File: config.mk
export PLATFORM = asap7
export DESIGN_NAME = scan_seq
export DESIGN_NICKNAME = d
export VERILOG_FILES = /design/src/rtl/scan_seq.sv
export SDC_FILE = /design/constraint.sdc
export NUM_CORES = 1
export LEC_CHECK = 0
export ABC_CLOCK_PERIOD_IN_PS = 317
export BUFFER_PORTS_ARGS = -buffer_cell BUFx4_ASAP7_75t_R
export CAP_MARGIN = 20
export CORE_MARGIN = 2
export CORE_UTILIZATION = 50
export CORNER = TC
export CTS_CLUSTER_SIZE = 40
export DETAILED_ROUTE_END_ITERATION = 8
export PLACE_DENSITY_LB_ADDON = 0.15
export SLEW_MARGIN = 10
export SYNTH_ARGS = -nofsm -noshare
export SYNTH_HDL_FRONTEND = slang
export SYNTH_SLANG_ARGS = --single-unit
File: constraint.sdc
# times in ps, capacitances in fF
create_clock -name tick -period 317 [get_ports tick]
set_input_delay 63.4 -clock tick [delete_from_list [all_inputs] [get_ports tick]]
set_output_delay 63.4 -clock tick [all_outputs]
set_load 2 [all_outputs]
File: src/rtl/scan_seq.sv
// scan_seq: scan sequencer for the 16x4-bit register bank.
//
// A start request latches a register range. The sequencer then walks the
// 6-bit address {rg_a, bit_a} from {first_rg, 0} to {last_rg, 3}. The walk
// wraps modulo 64, so a range with last_rg < first_rg passes through
// register 15 and on to register 0. For each address it fetches one bit from
// the bank and offers that bit downstream over a valid/ready handshake. It
// pulses done once the last bit has been accepted.
//
// Ports:
//   tick      clock, rising edge
//   clr_n     synchronous active-low reset
//   start     scan request, honoured only while idle
//   abort     cancel the scan, honoured in any non-idle state
//   first_rg  first register of the range, latched on accepted start
//   last_rg   last register of the range, latched on accepted start
//   rd_bit    bank read data at (rg_a, bit_a), combinational from the bank
//   out_rdy   downstream ready
//   rg_a      bank register address (registered)
//   bit_a     bank bit address (registered)
//   out_bit   scan data (registered)
//   out_vld   out_bit valid
//   busy      high in every state except idle
//   done      one-cycle pulse at normal completion
//   nbits     number of accepted beats in the current or last scan, 0..64
module scan_seq (
  input  logic       tick,
  input  logic       clr_n,
  input  logic       start,
  input  logic       abort,
  input  logic [3:0] first_rg,
  input  logic [3:0] last_rg,
  input  logic       rd_bit,
  input  logic       out_rdy,
  output logic [3:0] rg_a,
  output logic [1:0] bit_a,
  output logic       out_bit,
  output logic       out_vld,
  output logic       busy,
  output logic       done,
  output logic [6:0] nbits
);

  typedef enum logic [1:0] {
    S_IDLE,
    S_FETCH,
    S_SEND,
    S_DONE
  } state_t;

  state_t     state;
  logic [5:0] addr;
  logic [3:0] first_q;
  logic [3:0] last_q;

  // Number of registers in the range, 1..16. The subtraction wraps modulo
  // 16, so first_q == last_q + 1 yields the full bank.
  logic [4:0] span;
  logic [6:0] scan_len;
  logic       at_end;

  assign span     = {1'b0, last_q - first_q} + 5'd1;
  assign scan_len = {span, 2'b00};
  assign at_end   = (addr == {last_q, 2'b11});

  assign {rg_a, bit_a} = addr;

  // busy, out_vld and done are registered flags. Each is set or cleared in
  // the same edge that enters the matching state, so they always agree with
  // the state register.
  always_ff @(posedge tick) begin
    if (!clr_n) begin
      state   <= S_IDLE;
      addr    <= '0;
      first_q <= '0;
      last_q  <= '0;
      out_bit <= 1'b0;
      out_vld <= 1'b0;
      busy    <= 1'b0;
      done    <= 1'b0;
      nbits   <= '0;
    end else begin
      case (state)
        S_IDLE: begin
          out_vld <= 1'b0;
          done    <= 1'b0;
          // abort has no meaning here, so start wins even if both are high
          if (start) begin
            first_q <= first_rg;
            last_q  <= last_rg;
            addr    <= {first_rg, 2'b00};
            nbits   <= '0;
            busy    <= 1'b1;
            state   <= S_FETCH;
          end else begin
            busy <= 1'b0;
          end
        end

        S_FETCH: begin
          if (abort) begin
            busy  <= 1'b0;
            state <= S_IDLE;
          end else begin
            // The address has been stable for a full cycle by now
            out_bit <= rd_bit;
            out_vld <= 1'b1;
            state   <= S_SEND;
          end
        end

        S_SEND: begin
          // A beat that is accepted in the same cycle as abort still counts
          if (out_rdy) begin
            nbits <= nbits + 7'd1;
          end
          if (abort) begin
            out_vld <= 1'b0;
            busy    <= 1'b0;
            state   <= S_IDLE;
          end else if (out_rdy) begin
            out_vld <= 1'b0;
            if (at_end) begin
              // The address walk and the beat count must agree at the end
              assert (nbits + 7'd1 == scan_len);
              done  <= 1'b1;
              state <= S_DONE;
            end else begin
              addr  <= addr + 6'd1;
              state <= S_FETCH;
            end
          end
        end

        S_DONE: begin
          // done is already high this cycle, so abort changes nothing here
          done  <= 1'b0;
          busy  <= 1'b0;
          state <= S_IDLE;
        end

        default: begin
          state <= S_IDLE;
        end
      endcase
    end
  end

endmodule

-- Word-level counts from Yosys, hierarchy flattened
Index checks and enable logic that the tools add are counted.
- register bits: 23
- output and inout bits: 17
- equal/unequal tests: 12
- bitwise operators: 1
- reductions and logical operators: 13
- add/subtract/negate cells: 2
- muxes and demuxes: 25
- operators by type and width (cell ; number):
    $mux 6 ; 4
    $mux 7 ; 2
    $pmux 7 s2 ; 1
    $ne 2x2->1 const B ; 6
    $pmux 6 s2 ; 1
    $mux 2 ; 5
    $mux 1 ; 8
    $pmux 2 s4 ; 1
    $add 7x1->7 const B ; 1
    $add 6x1->6 const B ; 1
    $eq 6x6->1 ; 1
    $pmux 1 s3 ; 2
    $reduce_and 2->1 ; 3
    $reduce_and 3->1 ; 2
    $reduce_and 5->1 ; 1
    $eq 2x2->1 const B ; 2
    $reduce_and 4->1 ; 1
    $reduce_bool 2->1 ; 2
    $reduce_or 2->1 ; 2
    $ne 3x3->1 const B ; 1
    $reduce_bool 3->1 ; 1
    $eq 2x1->1 const B ; 1
    $logic_not 2->1 ; 1
    $ne 2x1->1 const B ; 1
    2 further kinds ; 2

-- Depth between registers and ports, before layout
Gate-level depths: netlist of the first run.
- depth in word-level cells: 5
- gate-level depth with buffers: 6

-- Least setup slack after synthesis of the first run
No wires, ideal clock.
- path kind: reg-to-reg
- from: register state[1]
- to: register addr[5]
- clock period less this slack: 264.2 ps
- cell stages (with the launch flop): 6
- library setup time: 20.3 ps
- slack: 52.8 ps
- data arrival time: 244.0 ps
- buffers on the path: 0
- cells stage by stage: DFFHQNx1 > INVx1 > NAND2x1 > OR4x1 > AOI21x1 > AO221x2
- longest elaborated chain between the ends: 3
- elaborated cells on any way between the ends: 9
- classes of those cells: eq/ne (5); mux (1); reduce/logical (3)
- RTL lines (what ; RTL line ; text):
    start, declared ; 51 ; state_t state;
    start signal, assigned ; 73 ; state <= S_IDLE;
    start signal, assigned ; 94 ; state <= S_FETCH;
    start signal, assigned ; 103 ; state <= S_IDLE;
    $eq 2x2->1 or $logic_not 2->1 (tied branches) ; 83 ; case (state)
    $ne 2x2->1 (no source line) or $reduce_bool 2->1 (tied branches) ; - ;
    $reduce_and 5->1 (no source line) ; - ;
    end signal, assigned ; 91 ; addr <= {first_rg, 2'b00};
    end signal, assigned ; 129 ; addr <= addr + 6'd1;
    end, declared ; 52 ; logic [5:0] addr;
Parallel ways exist; a longest one is shown, timed or not.
A chain may end at the register's enable or synchronous reset.

-- Worst setup path in the final report of the first run
- from: register state[0]
- to: register nbits[3]
- longest elaborated chain between the ends: 3
- elaborated cells on any way between the ends: 7
- classes of those cells: eq/ne (3); mux (1); reduce/logical (3)
- RTL lines (what ; RTL line ; text):
    $eq 2x2->1 or $logic_not 2->1 (tied branches) ; 83 ;
    $ne 2x2->1 (no source line) or $reduce_bool 2->1 (tied branches) ; - ;
    $reduce_and 3->1 (no source line) ; - ;
    end signal, assigned ; 115 ; nbits <= nbits + 7'd1;
    end, declared ; 41 ; output logic [6:0] nbits
Parallel ways exist; a longest one is shown, timed or not.

==> flow_summary.toml, run 1 <==
[outcome]
status = "complete, no violations"

[clocking]
cts_inserted_buffers = 3
cts_setup_buffers = 0
cts-hold-fix-buffers = 0
cts_resized = 0
clk_pin_slew_ps = 40
clock_path_buffers = 2
htree_num_levels = 1
cts_tree = "built"
insertion_delay_ps = 49
clock-sinks = 23
cts-root-buf = "BUFx2"

[yosys]
synth-compound-area-share_pct = 23.4
syn_avg_cell_area_um2 = 0.125
ys_seq_area_share_pct = 36.5
synthFlopType = "DFFHQNx1"
synth_comb_area_leader = "simple AND/OR/NAND/NOR gates"
synthSimpleGateAreaFrac_pct = 27.5
syn_area_um2 = 18.4
yosys-top-cells-area = "DFFHQNx1 37%, INVx1 6.0%, NAND2x1 5.2%, OA211x2 5.1%, OA21x2 4.4%"
syn_inst = 147
synth_top_cell_by_area = "DFFHQNx1"
ys_ff_latch = 23
yosysTopAreaCellShare_pct = 36.5
synth-adder-area-share_pct = 0
yosys_warnings = 1
yosysUniqueCellTypes = 30
synthArstFlopShare_pct = 0
synthXorXnorAreaFrac_pct = 4.37
syn_nets = 161

[drt]
top_layer = "M5"
avgRoutedWirePerCell_um = 1.75
vias_per_cell = 6.31
num_vias = 1401
routed_wl_um = 389
ant_nets = 0
wl_m2_um = 152
drtIter0Drc = 21
m3_length_um = 179
first_pass_iters = 3
wl_m4_um = 39
drc = 0

[hold_path]
hold_path_startpoint = "abort"
hold_class = "in2reg"
hold_depth = 2
hold_path_end = "state[1]"

[die]
rows = 21
die_w_um = 10.1
io_pins = 31
start_util_pct = 54.0
core_area_um2 = 34.0
die_h_um = 10.1
dieArea_um2 = 101

[setup_path]
worstPathRequired_ps = 355
crit_arrival_ps = 307
reg2reg_to = "nbits[3]"
timing.rr.start = "state[0]"
critPathLaunchType = "flip-flop"
max_stage_delay_ps = 85
critPathSlowestCell = "DFFHQNx1"
cp_top_family = "flip-flops"
r2r_cells = 5
crit_type = "reg2reg"
crit_fanout = 8
cp-end-kind = "flip-flop"
crit_buf_inv = 1
crit_chain = "INVx1 -> OA31x2 -> OR4x1 -> XNOR2x2 -> AND3x1"
reg2reg_setup_slack_ps = 48

[final_layout]
nets = 195
drive_gt1_share_pct = 40.6
final-instance-count-excl-fill = 222
fillers = 212
area_growth_pct = 24.4
num_antenna_cells = 0
final_util_pct = 67.2
seq_area_um2 = 6.71
multi_input_area_um2 = 10.1
final_cell_mix = "30 x BUFx4, 25 x INVx1, 23 x DFFHQNx1"
layout.cells.most_common = "BUFx4"

[timing]
finalWorstPathRequiredPeriod_ps = 269
finClkSkew_ps = 4.35
setup_viol = 0
slew_violations = 0
rsz0062_at_grt = "no"
finalSetupTns_ps = 0
slew-limit-headroom_pct = 73.6
fin_crit_sh_pct = 85.0
worstMarginPinSlew_ps = 84.4
finalHoldViolCount = 0
max_freq_mhz = 3710

[placement]
port_buffers = 30
dp_hpwl_um = 310
routabilityCongestion = 0.504
dp.cells = 218

[global_routing]
grt_max_degree = 23
grt_pass1_wl_um = 627
grt_util_all_layers_pct = 4.73
grt_pass1_vias = 1365
grt-ovfl-total = 0

[flow_run]
drv_cap = 0

[pwr]
p_leak_nw = 21.1
peakVddDrop_uv = 2150
power_density_nw_per_um2 = 7400
[through the flow]
| step | area [um2] | power, mW | setup slack [ps] | hold slack [ps] |
|---|---|---|---|---|
| 2_1_floorplan | 18.4 | 0.122 | 52.8 | 59.9 |
| 3_3_place_gp | 22.5 | 0.133 | 57.3 | 66.8 |
| 3_5_place_dp | 22.5 | 0.134 | 52.1 | 67.5 |
| 4_1_cts | 22.8 | 0.170 | 48.6 | 30.9 |
| 5_1_grt | 22.8 | 0.174 | 40.3 | 29.8 |
| 6_report | 22.8 | 0.169 | 47.6 | 31.1 |
[final cells by class]
class                           count  area share [%]
Clock buffer                        4            1.28
Inverter                           26            5.04
Multi-Input combinational cell     94            44.4
Sequential cell                    23            29.4
Tap cell                           42            5.36
Timing Repair Buffer               33            14.6
[Yosys cell counts (4+ instances only)]
cell	instances
INVx1	25
DFFHQNx1	23
NAND2x1	11
AND3x1	9
OA211x2	8
OA21x2	8
OR3x1	7
AND2x2	6
AO21x1	6
OR4x1	6
XNOR2x2	5
NOR2x1	4
[routing by layer]
metal / up-vias / GRT usage, %
M1: 576 / -
M2: 721 / 10.4
M3: 84 / 9.22
M4: 20 / 1.97
M5: 0 / 1.45
M6: 0 / 0
M7: - / 0
[report_power, final]
part	leakage [nW]	switching (mW)	internal, mW	total [mW]
combinational	15.7	0.0164	0.0194	0.0358
clock	0.273	0.0262	0.0129	0.0392
sequential	5.11	0.00418	0.0899	0.0941
[sequential cells by signal, summed over array words and instances (netlist names)]
| name | flops |
|---|---|
| out_bit | 1 |
| nbits | 7 |
| addr | 6 |
| done | 1 |
| busy | 1 |
| last_q | 4 |
| out_vld | 1 |
| state | 2 |
[worst register-to-register path, delay by kind of cell, from the launching register on]
kind | cells | stage delay [ps]
DFF | 1 | 85
and+or+nand+nor | 2 | 72
AOI/OAI and AO/OA | 1 | 41
xor gates and xnor gates | 1 | 31
buffers and inverters | 1 | 29
[cell families (layout without fill, tap and decap cells)]
logic type	count (synthesis)	after routing
AO/OA/AOI/OAI	36	36
XOR/XNOR	5	5
buffers and inverters	30	63
flip-flops	23	23
AND/OR/NAND/NOR	53	53
[worst max path at each step]
| stage | startpoint | endpoint | slack (ps) | cells past startpoint |
|---|---|---|---|---|
| 6_report | state[0] | nbits[3] | 48 | 5 |
| 5_1_grt | state[0] | nbits[3] | 40 | 5 |
| 4_1_cts | state[0] | nbits[3] | 49 | 5 |
| 3_5_place_dp | state[0] | nbits[3] | 52 | 5 |
| 3_3_place_gp | start | nbits[3] | 57 | 6 |
| 2_1_floorplan | state[1] | addr[5] | 53 | 5 |
(Power assumes the default switching activity.)
==> run 2: changes to the inputs <==
--- a/config.mk
+++ b/config.mk
@@ -5,7 +5,7 @@
 export SDC_FILE = /design/constraint.sdc
 export NUM_CORES = 1
 export LEC_CHECK = 0
-export ABC_CLOCK_PERIOD_IN_PS = 317
+export ABC_CLOCK_PERIOD_IN_PS = 280
 export BUFFER_PORTS_ARGS = -buffer_cell BUFx4_ASAP7_75t_R
 export CAP_MARGIN = 20
 export CORE_MARGIN = 2
==> constraint.sdc (replaced) <==
# times in ps, capacitances in fF
create_clock -name tick -period 280 [get_ports tick]
set_input_delay 56 -clock tick [delete_from_list [all_inputs] [get_ports tick]]
set_output_delay 56 -clock tick [all_outputs]
set_load 2 [all_outputs]
==> flow_summary.toml, run 2 (synthesis results as in run 1) <==
[outcome]
status = "complete, no violations"

[drt]
drc = 0
wl_m2_um = 157
m3_length_um = 188
vias_per_cell = 6.47
num_vias = 1456
first_pass_iters = 4
drtIter0Drc = 14
ant_nets = 0
routed_wl_um = 398
avgRoutedWirePerCell_um = 1.77
wl_m4_um = 32

[final_layout]
fin_area_um2 = 23.5
drive_gt1_share_pct = 41.5
final_cell_mix = "30 x BUFx4, 25 x INVx1, 23 x DFFHQNx1"
largest_reg_flops = 7
num_antenna_cells = 0
final_util_pct = 69.0
reg_top3 = "nbits (7), addr (6), last_q (4)"
fillers = 195
top_register = "nbits"
area_growth_pct = 27.8
layout.cells.most_common = "BUFx4"
nets = 198

[clocking]
clk_pin_slew_ps = 42
cts_tree = "built"
htree_num_levels = 1
cts_setup_buffers = 0
cts_resized = 0
cts_inserted_buffers = 3
clock-sinks = 23
insertion_delay_ps = 50
cts-hold-fix-buffers = 0
clock_path_buffers = 2
cts-root-buf = "BUFx2"

[timing]
finalHoldViolCount = 0
max_freq_mhz = 3710
setup_viol = 0
slew-limit-headroom_pct = 78.8
rsz0062_at_grt = "no"
slew_violations = 0
finalSetupTns_ps = 0
finalWorstPathRequiredPeriod_ps = 270
finClkSkew_ps = 4.71
fin_crit_sh_pct = 96.3
worstMarginPinSlew_ps = 68.0

[die]
die_h_um = 10.1
die_w_um = 10.1
start_util_pct = 54.0
rows = 21
dieArea_um2 = 101
io_pins = 31
core_area_um2 = 34.0

[global_routing]
grt_util_all_layers_pct = 4.79
grt-ovfl-total = 0
grt_pass1_vias = 1368
grt_pass1_wl_um = 638
grt_max_degree = 23

[placement]
port_buffers = 30
dp_hpwl_um = 323
placed_area_um2 = 22.8
routabilityCongestion = 0.506

[setup_path]
crit_type = "reg2reg"
critPathLaunchType = "flip-flop"
crit_fanout = 8
worstPathRequired_ps = 319
crit_arrival_ps = 308
cp-end-kind = "flip-flop"

[pwr]
p_leak_nw = 22.3
peakVddDrop_uv = 3990
total_power_mw = 0.226
power_density_nw_per_um2 = 9640

[flow_run]
drv_cap = 0

[hold_path]
hold_class = "in2reg"
[run 2: cell count changes in the layout (fill, tap and decap cells not counted), sizes merged]
cell	before	now
BUF	37	40
[run 2: worst paths after layout]
| kind | end | slack, ps | cells past startpoint | startpoint |
|---|---|---|---|---|
| worst max register to register | nbits[3] | 10 | 5 | state[0] |
| worst min register to register | out_vld | 65 | 2 | out_vld |
| worst max-delay path | nbits[3] | 10 | 5 | state[0] |
| worst min-delay path | state[1] | 22 | 2 | abort |
[run 2: worst max-delay path, stage by stage, from the launching register on]
cell and delay [ps]:
DFFHQNx1 86, INVx1 29, OA31x2 40, OR4x1 47, XNOR2x2 31, AND3x1 24
[run 2: metal layers]
metal / up-vias / track usage, % / share of wire (%)
M7: - / 0 / 0
M6: 0 / 0 / 0
M5: 0 / 1.74 / 4.8
M4: 23 / 1.53 / 8.0
M3: 92 / 9.46 / 47
M2: 759 / 10.5 / 39
M1: 582 / - / -
[run 2: final cells by class]
class	count	area (um2)	area share (%)
clock buffers	4	0.656	2.80
inverters	26	1.15	4.91
multi-input cells	94	10.1	43.2
flip-flops and latches	23	6.71	28.6
well taps	42	1.22	5.22
repair buffers	36	3.59	15.3
[run 2: per-stage QoR]
step	setup WS (ps)	hold WS, ps	std cells
4_1_cts	12.3	21.9	225
6_report	10.4	22.4	225
2_1_floorplan	15.8	52.5	147
3_5_place_dp	15.0	67.4	221
5_1_grt	6.97	22.1	225
3_3_place_gp	21.3	66.5	221
[run 2: power by group]
group	switching [mW]	internal, mW	total [mW]
combinational	0.0192	0.0226	0.0418
sequential	0.00437	0.102	0.106
clock	0.0319	0.0464	0.0783
total	0.0554	0.171	0.226
